File: src/rtl/bpsk_pkg.sv
// Shared types, default timing parameters and helpers for the BPSK serializer
// and phase generator.
package bpsk_pkg;

  typedef enum logic [1:0] {
    ST_IDLE,
    ST_PREAMBLE,
    ST_PAYLOAD,
    ST_TAIL
  } state_e;

  localparam int unsigned DEF_WAVELENGTH       = 16;
  localparam int unsigned DEF_CARRIERS_PER_BIT = 4;
  localparam int unsigned DEF_PREAMBLE_BITS    = 8;
  localparam int unsigned DEF_TAIL_BITS        = 2;

  function automatic int unsigned bit_clocks(input int unsigned wavelength,
                                             input int unsigned carriers_per_bit);
    return wavelength * carriers_per_bit;
  endfunction

  function automatic int unsigned max3(input int unsigned a, input int unsigned b,
                                       input int unsigned c);
    int unsigned m;
    m = (a > b) ? a : b;
    return (m > c) ? m : c;
  endfunction

endpackage

File: src/rtl/bpsk_bit_timer.sv
// Modulo-BIT_CLOCKS symbol timer; bit_end_c_o flags the last clock of each bit period.
module bpsk_bit_timer #(
  parameter int unsigned BIT_CLOCKS = 64
) (
  input  logic clock,
  input  logic reset,
  input  logic enable_i,
  input  logic restart_i,
  output logic bit_end_c_o
);

  localparam int unsigned TW = (BIT_CLOCKS > 1) ? $clog2(BIT_CLOCKS) : 1;

  logic [TW-1:0] count_q, count_d;

  assign bit_end_c_o = enable_i && (count_q == TW'(BIT_CLOCKS - 1));

  always_comb begin
    count_d = count_q;
    if (restart_i) begin
      count_d = '0;
    end else if (bit_end_c_o) begin
      count_d = '0;
    end else if (enable_i) begin
      count_d = count_q + TW'(1);
    end
  end

  always_ff @(posedge clock or posedge reset) begin
    if (reset) count_q <= '0;
    else       count_q <= count_d;
  end

endmodule

File: src/rtl/bpsk_bit_serializer.sv
// Frames payload bytes as preamble / payload (MSB first) / tail zeros, one line bit
// per symbol period. Define BPSK_DIFF_ENC_EN for differential payload/tail encoding.
module bpsk_bit_serializer
  import bpsk_pkg::*;
#(
  parameter int unsigned BYTE_WIDTH       = 8,
  parameter int unsigned WAVELENGTH       = DEF_WAVELENGTH,
  parameter int unsigned CARRIERS_PER_BIT = DEF_CARRIERS_PER_BIT,
  parameter int unsigned PREAMBLE_BITS    = DEF_PREAMBLE_BITS,
  parameter int unsigned TAIL_BITS        = DEF_TAIL_BITS
) (
  input  logic                  clock,
  input  logic                  reset,
  input  logic [BYTE_WIDTH-1:0] in_data,
  input  logic                  in_last,
  input  logic                  in_valid,
  output logic                  in_ready,
  output logic                  data,
  output logic                  tx_active,
  output logic                  symbol_strobe,
  output logic                  underrun,
  output logic                  frame_done
);

  localparam int unsigned BIT_CLOCKS = bit_clocks(WAVELENGTH, CARRIERS_PER_BIT);
  localparam int unsigned MAX_BITS   = max3(PREAMBLE_BITS, TAIL_BITS, BYTE_WIDTH);
  localparam int unsigned CW         = $clog2(MAX_BITS);

  state_e                state_q, state_d;
  logic [CW-1:0]         bit_cnt_q, bit_cnt_d;
  logic [BYTE_WIDTH-1:0] shift_q, shift_d;
  logic                  last_q, last_d;
  logic [BYTE_WIDTH-1:0] hold_q, hold_d;
  logic                  hold_last_q, hold_last_d;
  logic                  hold_full_q, hold_full_d;
  logic                  data_q, data_d;
  logic                  tx_active_q, tx_active_d;
  logic                  strobe_q, strobe_d;
  logic                  underrun_q, underrun_d;
  logic                  frame_done_q, frame_done_d;
  logic                  restart_c, bit_end_c, xfer_c, ref_c;

  assign xfer_c        = in_valid && !hold_full_q;
  assign in_ready      = !hold_full_q;
  assign data          = data_q;
  assign tx_active     = tx_active_q;
  assign symbol_strobe = strobe_q;
  assign underrun      = underrun_q;
  assign frame_done    = frame_done_q;

  // Encoding reference: the previous line bit, or a constant 0 for plain NRZ.
`ifdef BPSK_DIFF_ENC_EN
  assign ref_c = data_q;
`else
  assign ref_c = 1'b0;
`endif

  bpsk_bit_timer #(
    .BIT_CLOCKS(BIT_CLOCKS)
  ) u_bit_timer (
    .clock      (clock),
    .reset      (reset),
    .enable_i   (state_q != ST_IDLE),
    .restart_i  (restart_c),
    .bit_end_c_o(bit_end_c)
  );

  always_comb begin
    state_d      = state_q;
    bit_cnt_d    = bit_cnt_q;
    shift_d      = shift_q;
    last_d       = last_q;
    hold_d       = hold_q;
    hold_last_d  = hold_last_q;
    hold_full_d  = hold_full_q;
    data_d       = data_q;
    tx_active_d  = tx_active_q;
    strobe_d     = 1'b0;
    underrun_d   = 1'b0;
    frame_done_d = 1'b0;
    restart_c    = 1'b0;

    if (xfer_c) begin
      hold_d      = in_data;
      hold_last_d = in_last;
      hold_full_d = 1'b1;
    end

    unique case (state_q)
      ST_IDLE: begin
        // A byte left in hold by the previous frame starts the next one.
        if (xfer_c || hold_full_q) begin
          state_d     = ST_PREAMBLE;
          restart_c   = 1'b1;
          bit_cnt_d   = '0;
          data_d      = 1'b1;
          tx_active_d = 1'b1;
          strobe_d    = 1'b1;
        end
      end
      ST_PREAMBLE: begin
        if (bit_end_c) begin
          strobe_d = 1'b1;
          if (bit_cnt_q == CW'(PREAMBLE_BITS - 1)) begin
            state_d     = ST_PAYLOAD;
            bit_cnt_d   = '0;
            shift_d     = hold_q;
            last_d      = hold_last_q;
            hold_full_d = 1'b0;
            data_d      = ref_c ^ hold_q[BYTE_WIDTH-1];
          end else begin
            bit_cnt_d = bit_cnt_q + CW'(1);
            data_d    = !data_q;
          end
        end
      end
      ST_PAYLOAD: begin
        if (bit_end_c) begin
          strobe_d = 1'b1;
          if (bit_cnt_q == CW'(BYTE_WIDTH - 1)) begin
            bit_cnt_d = '0;
            if (!last_q && hold_full_q) begin
              shift_d     = hold_q;
              last_d      = hold_last_q;
              hold_full_d = 1'b0;
              data_d      = ref_c ^ hold_q[BYTE_WIDTH-1];
            end else begin
              state_d    = ST_TAIL;
              underrun_d = !last_q;
              data_d     = ref_c;
            end
          end else begin
            bit_cnt_d = bit_cnt_q + CW'(1);
            shift_d   = {shift_q[BYTE_WIDTH-2:0], shift_q[BYTE_WIDTH-1]};
            data_d    = ref_c ^ shift_q[BYTE_WIDTH-2];
          end
        end
      end
      ST_TAIL: begin
        if (bit_end_c) begin
          if (bit_cnt_q == CW'(TAIL_BITS - 1)) begin
            state_d      = ST_IDLE;
            bit_cnt_d    = '0;
            data_d       = 1'b0;
            tx_active_d  = 1'b0;
            frame_done_d = 1'b1;
          end else begin
            strobe_d  = 1'b1;
            bit_cnt_d = bit_cnt_q + CW'(1);
            data_d    = ref_c;
          end
        end
      end
      default: state_d = ST_IDLE;
    endcase
  end

  always_ff @(posedge clock or posedge reset) begin
    if (reset) begin
      state_q      <= ST_IDLE;
      bit_cnt_q    <= '0;
      shift_q      <= '0;
      last_q       <= 1'b0;
      hold_q       <= '0;
      hold_last_q  <= 1'b0;
      hold_full_q  <= 1'b0;
      data_q       <= 1'b0;
      tx_active_q  <= 1'b0;
      strobe_q     <= 1'b0;
      underrun_q   <= 1'b0;
      frame_done_q <= 1'b0;
    end else begin
      state_q      <= state_d;
      bit_cnt_q    <= bit_cnt_d;
      shift_q      <= shift_d;
      last_q       <= last_d;
      hold_q       <= hold_d;
      hold_last_q  <= hold_last_d;
      hold_full_q  <= hold_full_d;
      data_q       <= data_d;
      tx_active_q  <= tx_active_d;
      strobe_q     <= strobe_d;
      underrun_q   <= underrun_d;
      frame_done_q <= frame_done_d;
    end
  end

endmodule

File: config.mk
export PLATFORM = asap7
export DESIGN_NAME = bpsk_bit_serializer
export DESIGN_NICKNAME = d
export VERILOG_FILES = /design/src/rtl/bpsk_pkg.sv /design/src/rtl/bpsk_bit_timer.sv /design/src/rtl/bpsk_bit_serializer.sv
export SDC_FILE = /design/constraint.sdc
export NUM_CORES = 1
export LEC_CHECK = 0
export BUFFER_PORTS_ARGS = -buffer_cell BUFx3_ASAP7_75t_R
export CAP_MARGIN = 20
export CORE_MARGIN = 1
export CORE_UTILIZATION = 53
export CORNER = BC
export DETAILED_ROUTE_END_ITERATION = 10
export PLACE_DENSITY = 0.77
export SETUP_SLACK_MARGIN = 10.0
export SYNTH_ARGS = -nofsm -noshare
export SYNTH_HDL_FRONTEND = slang
export SYNTH_SLANG_ARGS = --single-unit
File: constraint.sdc
# times in ps, capacitances in fF
create_clock -name clock -period 190 [get_ports clock]
set_input_delay 19 -clock clock [delete_from_list [all_inputs] [get_ports clock]]
set_output_delay 19 -clock clock [all_outputs]
set_load 3 [all_outputs]
==> results of run 1 <==
per-stage QoR:
stage	cell area, sq um	power, uW
after global routing	34.9	416
after global placement	32.5	212
after floorplan	28.8	204
after CTS	34.4	404
final	34.9	402
after detailed placement	32.5	212
registers in the layout, indices dropped and copies added, names as in the netlist:
| name | count |
|---|---|
| bit_cnt_q | 3 |
| data | 1 |
| frame_done | 1 |
| hold_full_q | 1 |
| hold_last_q | 1 |
| hold_q | 8 |
| last_q | 1 |
| shift_q | 8 |
| state_q | 2 |
| symbol_strobe | 1 |
| tx_active | 1 |
| u_bit_timer.count_q | 6 |
| underrun | 1 |
routing by layer:
| layer | vias up | global-route usage | share of wire |
|---|---|---|---|
| M6 | 0 | 0 | 0 |
| M4 | 14 | 0.0239 | 0.082 |
| M3 | 99 | 0.139 | 0.50 |
| M7 | - | 0 | 0 |
| M2 | 1070 | 0.171 | 0.40 |
| M5 | 0 | 0.0215 | 0.020 |
| M1 | 757 | - | - |
report_power, final:
part	switching, uW	internal [uW]	total, uW
sequential	0	186	186
combinational	15.0	9.68	24.7
clock	94.3	97.3	192
total	109	293	402
cells in the final DEF, fill, tap and decap left out:
| cell type | count |
|---|---|
| AO21x2 | 3 |
| BUFx3 | 35 |
| OA211x2 | 2 |
| AO32x1 | 1 |
| AND3x2 | 1 |
| BUFx2 | 15 |
| OR3x2 | 8 |
| DFFASRHQNx1 | 35 |
| OA22x2 | 1 |
| AOI211x1 | 2 |
| INVx3 | 1 |
| INVx2 | 1 |
| OR4x1 | 2 |
| NAND2x1 | 13 |
| AO21x1 | 17 |
| INVx5 | 1 |
| AOI21x1 | 3 |
| NOR2x2 | 1 |
| AND4x2 | 1 |
| AND2x2 | 13 |
| TIEHIx1 | 35 |
| OR4x2 | 1 |
| OAI21x1 | 15 |
| BUFx6f | 6 |
| OA21x2 | 17 |
| BUFx12 | 1 |
| BUFx8 | 1 |
| OR3x1 | 4 |
| OR2x6 | 1 |
| OR5x1 | 3 |
| AND2x4 | 1 |
| INVx1 | 20 |
| AND3x1 | 4 |
| NAND3x1 | 1 |
| OR3x4 | 1 |
| NOR2x1 | 2 |
timing repair:
item,in CTS,in global routing
hold endpoints to repair,10,0
endpoints found under the setup margin,15,17
hold buffers,10,0
gates resized for setup,1,7
pin swaps,13,7
setup buffers,4,3
worst min path at each step:
stage / end / slack [ps]
finish: hold_q[7]$_DFFE_PP0P_ / 3
global route: hold_q[7]$_DFFE_PP0P_ / 0.8
CTS: hold_q[7]$_DFFE_PP0P_ / 2
detailed placement: hold_q[7]$_DFFE_PP0P_ / 35
global placement: hold_q[7]$_DFFE_PP0P_ / 34
floorplan: hold_full_q$_DFF_PP0_ / 23
kinds of logic (layout without fill, tap and decap cells):
logic type / after synthesis / after routing / synth area share
compound gates: 61 / 61 / 0.238
flops: 35 / 35 / 0.487
other cells: 1 / 35 / 0.00161
simple gates: 57 / 57 / 0.203
buf+inv: 29 / 81 / 0.0712
cell type report:
cell class | instances | area [sq um]
tie cells | 35 | 1.53
flip-flops and latches | 35 | 13.3
repair buffers | 51 | 4.67
multi-input cells | 118 | 12.1
clock buffers | 7 | 0.773
fillers | 278 | 15.1
inverters | 22 | 1.04
well taps | 52 | 1.52
clock inverters | 1 | 0.0729
worst reg2reg max path: stages (launching register included):
cell         delay, ps
DFFASRHQNx1         48
OR2x6               24
OR5x1               35
BUFx3               18
AOI211x1            12
BUFx6f              19
OA21x2              18
==> key figures, run 1 <==
Run status
  – Status: finished, final reports clean

Die
  – FP Rows: 26
  – Total die area: approximately 84 sq um
  – Core area: 50.0 sq um
  – Initial Utilization: 0.545
  – Die Height: between 9 and 10 um
  – IO Pins: 18
  – Die span in x: approximately 9.2 um

Worst setup path
  – Critical Path Sink: last_q$_DFFE_PP0P_
  – CP startpoint kind: register
  – CP max stage delay: just under 50 ps
  – CP bufs+invs: 2
  – Reg2reg start: u_bit_timer.count_q[1]$_DFFE_PP0P_
  – Critical Path Sink Type: register
  – Reg2reg end: last_q$_DFFE_PP0P_
  – Crit-path slowest cell: DFFASRHQNx1
  – Critical Path Source: u_bit_timer.count_q[1]$_DFFE_PP0P_
  – Critical path depth: 6
  – Worst EP arrival: about 210 ps
  – Setup slack of the most critical reg-to-reg path: 3 ps
  – R2R cell count: 6
  – Cell family with most CP delay: simple AND/OR/NAND/NOR gates
  – Critical path class: register to register
  – Critical path peak fanout: 11
  – Worst path cell trace: OR2x6 > OR5x1 > BUFx3 > AOI211x1 > BUFx6f > OA21x2
  – Worst Path Required: approximately 220 ps

Timing
  – Hold slack: 2.73 ps
  – Max transition margin: 0.757
  – Setup TNS: 0 ps
  – Final Hold Fails: 0
  – Setup Skew: ~3.3 ps
  – RSZ-0062 raised after global routing: yes
  – Min cycle time layout: 187 ps
  – Worst setup margin: 3.16 ps
  – Finish-stage setup viols: 0
  – Max Transition Viols Final: 0
  – Max Fclk: 5350 MHz
  – Worst slew pin tran: between 70 and 80 ps
  – Part of the cycle the worst path needs: 0.983

Route
  – WL/cell: 1.41 um
  – Final ANT Viol Nets: 0
  – Routed WL: around 450 um
  – DR iter-0 viols: 50
  – M3 WL: around 230 um
  – M2 wire length: 179 um
  – Wire length on M4: 37 um
  – Vias per std cell: 6.04
  – Vias: 1940
  – Pre-Repair DR Iteration Count: 3
  – Residual DRC count: 0

Power and ir drop
  – Power per cell area: 11500 nW/um^2
  – Leak pwr: 0.0225 uW
  – Maximum vdd drop: roughly 3.3 mV

Yosys
  – Share of the synthesized area in the top cell type: 0.487
  – Post-Syn Area: 27.3 sq um
  – Post-synth top area cell: DFFASRHQNx1
  – Most frequent cell after synthesis: DFFASRHQNx1
  – Async set-or-reset flop fraction in the synthesized netlist: 1.00
  – Synth cell types: 32
  – Commonest cells post-synth: DFFASRHQNx1 (35), INVx1 (21), AO21x1 (17), OA21x2 (17), OAI21x1 (15)
  – Yosys reg bits: 35
  – Seq/Total Area, Yosys: 0.487
  – Synth Warn #: 1
  – Post-Syn Area per Cell: 0.149 sq um
  – Mapped Cells: approximately 180
  – Top post-synthesis cells by area: DFFASRHQNx1 (49%), OAI21x1 (6.4%), OA21x2 (6.4%), AO21x1 (5.5%), AND2x2 (4.2%)
  – Most used DFF post-synth: DFFASRHQNx1

Cells and area
  – Final Non-Filler Cells: ~320
  – Fin util: 0.698
  – Share of cells above drive strength 1: 0.416
  – ANT cells: 0
  – Nets: 280
  – Area delta synth->final: 28.3%

CTS
  – CTS tree: done
  – Root Buffer: BUFx2
  – Num CTS Buffers: 5
  – Worst-Skew Late Latency: 39 ps
  – CTS clk-pin slew, worst paths: 25 ps
  – H-tree depth: 2
  – Clock Path Buffers: 2
  – # clock sinks: 35

Worst hold path
  – Hold Crit Class: input port to register
  – Hold Startpoint: in_data[7]
  – Hold depth: 3

Global route
  – Largest net degree at the start of global routing: 36
  – Vias in the first global route: ~1800
  – Overflow after GRT: 0
  – First-pass GRT wire length: 803 um
  – Total GRT Usage: 0.0727

Placed design
  – Placed cells: 296
  – Hpwl dp: 319 um
  – PortBufs: 17
  – Final Wtd Congestion: 0.516
  – Pre-CTS setup slack: approximately 3.8 ps

Job
  – Maxcap violations: 0
Note: power is estimated with default switching activity, not from simulation.
==> run 2: changes to the inputs <==
--- a/config.mk
+++ b/config.mk
@@ -8,10 +8,9 @@
 export BUFFER_PORTS_ARGS = -buffer_cell BUFx3_ASAP7_75t_R
 export CAP_MARGIN = 20
 export CORE_MARGIN = 1
-export CORE_UTILIZATION = 53
+export CORE_UTILIZATION = 30
 export CORNER = BC
 export DETAILED_ROUTE_END_ITERATION = 10
-export PLACE_DENSITY = 0.77
 export SETUP_SLACK_MARGIN = 10.0
 export SYNTH_ARGS = -nofsm -noshare
 export SYNTH_HDL_FRONTEND = slang
==> run 2 against run 1 <==
Effect of this change:
- clock power decreased by 5%
- final area increased by 2.8%
- setup slack got worse by 0.87 ps
- sequential power about the same
- critical endpoint unchanged
==> key figures, run 2 (synthesis results as in run 1) <==
Cells and area
  – Fin util: 0.400 (-0.299)
  – Area delta synth->final: 31.8%
  – Top Registers: hold_q (8), shift_q (8), u_bit_timer.count_q (6)
  – Final instance area: 35.9 sq um (+2.8%)
  – ANT cells: 0 (unchanged)
  – Nets: 286 (+2.1%)
  – Most frequent cells in the layout: DFFASRHQNx1 (35), TIEHIx1 (35), BUFx3 (34)
  – Share of cells above drive strength 1: 0.433 (+0.0164)

CTS
  – Worst-Skew Late Latency: 40 ps (about the same)
  – # clock sinks: 35 (unchanged)
  – Num CTS Buffers: 5 (unchanged)
  – H-tree depth: 2 (unchanged)
  – Clock Path Buffers: 2 (unchanged)
  – CTS tree: done
  – Root Buffer: BUFx2
  – CTS clk-pin slew, worst paths: 28 ps (+3 ps)

Worst hold path
  – Hold Startpoint: in_data[1]
  – Hold depth: 3 (unchanged)
  – Worst Hold End: hold_q[1]$_DFFE_PP0P_
  – Hold Crit Class: input port to register

Global route
  – Vias in the first global route: 1822 (+0.33%)
  – Largest net degree at the start of global routing: 24 (-33%)
  – Overflow after GRT: 0 (unchanged)
  – First-pass GRT wire length: 817 um (+1.7%)
  – Total GRT Usage: 0.0465 (-0.0262)

Timing
  – Setup Skew: 3.71 ps (+0.399 ps)
  – Max Transition Viols Final: 0 (unchanged)
  – Hold slack: 1.85 ps (-0.885 ps)
  – Part of the cycle the worst path needs: 0.988 (+0.00456)
  – Min cycle time layout: 188 ps (+0.866 ps)
  – Final Hold Fails: 0 (unchanged)
  – Worst slew pin tran: 87.0 ps (+9.10 ps)
  – Setup TNS: 0 ps (unchanged)
  – RSZ-0062 raised after global routing: yes
  – Finish-stage setup viols: 0 (unchanged)
  – Max transition margin: 0.728 (-0.0284)
  – Max Fclk: 5330 MHz (-0.46%)

Worst setup path
  – Setup slack of the most critical reg-to-reg path: 2 ps (about the same)
  – Critical path class: register to register
  – Worst Path Required: 217 ps (about the same)
  – Reg2reg start: u_bit_timer.count_q[0]$_DFFE_PP0P_
  – CP startpoint kind: register
  – Critical path peak fanout: 11 (unchanged)
  – Reg2reg end: last_q$_DFFE_PP0P_
  – R2R cell count: 6 (unchanged)
  – Critical Path Sink Type: register
  – Worst EP arrival: 214 ps (+2 ps)
  – Critical Path Source: u_bit_timer.count_q[0]$_DFFE_PP0P_

Die
  – Die Height: 11.5 um (+26%)
  – Core area: 89.8 sq um (+79%)
  – FP Rows: 35 (+35%)
  – Total die area: 133 sq um (+58%)
  – Initial Utilization: 0.303 (-0.241)
  – IO Pins: 18 (unchanged)
  – Die span in x: 11.5 um (+26%)

Placed design
  – Hpwl dp: 341 um (+7.0%)
  – PortBufs: 17 (unchanged)
  – Cell Area, Placed: 33.2 sq um (+2.1%)
  – Final Wtd Congestion: 0.536 (+3.8%)

Route
  – Residual DRC count: 0 (unchanged)
  – Pre-Repair DR Iteration Count: 2 (-1)
  – Vias per std cell: 5.64 (-6.6%)
  – Final ANT Viol Nets: 0 (unchanged)
  – DR iter-0 viols: 36 (-28%)
  – Vias: 1947 (+0.36%)
  – WL/cell: 1.39 um (-1.4%)
  – Routed WL: 480 um (+6.0%)

Power and ir drop
  – Power per cell area: 11100 nW/um^2 (-3.9%)
  – Leak pwr: 0.0229 uW (+1.8%)
  – Maximum vdd drop: 3.42 mV (+3.2%)

Run status
  – Status: finished, final reports clean

Job
  – Maxcap violations: 0 (unchanged)
[run 2: cell count changes in the layout (fill, tap and decap cells not counted), sizes merged]
cell / previous run / this run
INV: 23 / 24
BUF: 58 / 63
[run 2: per-stage QoR]
step	instances	setup WS [ps]	total power, uW
3_3_place_gp	315	3.09	213
6_report	345	2.29	397
2_1_floorplan	217	8.81	204
4_1_cts	338	0.838	399
3_5_place_dp	315	1.73	213
5_1_grt	345	-1.05	410
[run 2: area by class of cell]
cell class	count	area, sq um
fillers	424	53.9
flip-flops and latches	35	13.3
multi-input cells	118	12.1
repair buffers	57	5.16
well taps	70	2.04
tie cells	35	1.53
inverters	22	1.02
clock buffers	6	0.598
clock inverters	2	0.175
[run 2: worst max path at each step]
stage | end | slack [ps] | cells after the start
after global routing | last_q$_DFFE_PP0P_ | -1 | 6
after floorplan | state_q[0]$_DFFE_PP0P_ | 9 | 6
final | last_q$_DFFE_PP0P_ | 2 | 6
after global placement | bit_cnt_q[1]$_DFFE_PP0P_ | 3 | 5
after CTS | last_q$_DFFE_PP0P_ | 0.8 | 6
after detailed placement | bit_cnt_q[1]$_DFFE_PP0P_ | 2 | 5
[run 2: power by group]
part | switching (uW) | internal, uW | total (uW)
logic | 15.8 | 12.2 | 28.1
clock network | 105 | 78.2 | 183
registers | 0 | 186 | 186
[run 2: timing repair]
action                                  CTS  global route
hold buffers                             11             5
endpoints found under the setup margin   15            16
pin swaps                                11             3
setup buffers                             4             2
gates resized for setup                   3             2
hold endpoints to repair                 22             5
[run 2: worst max-delay path, cell delays in order, from the launching register on]
cell         delay, ps
DFFASRHQNx1         48
OR2x6               22
OR5x2               39
BUFx6f              17
AOI211x1            11
BUFx6f              19
OA21x2              17
[run 2: metal layers]
layer | up-vias | wire, um | global-route usage
M7 | - | 0 | 0
M6 | 0 | 0 | 0
M5 | 0 | 13 | 0.0161
M4 | 10 | 25 | 0.0129
M3 | 62 | 235 | 0.0925
M2 | 1106 | 205 | 0.106
M1 | 769 | - | -
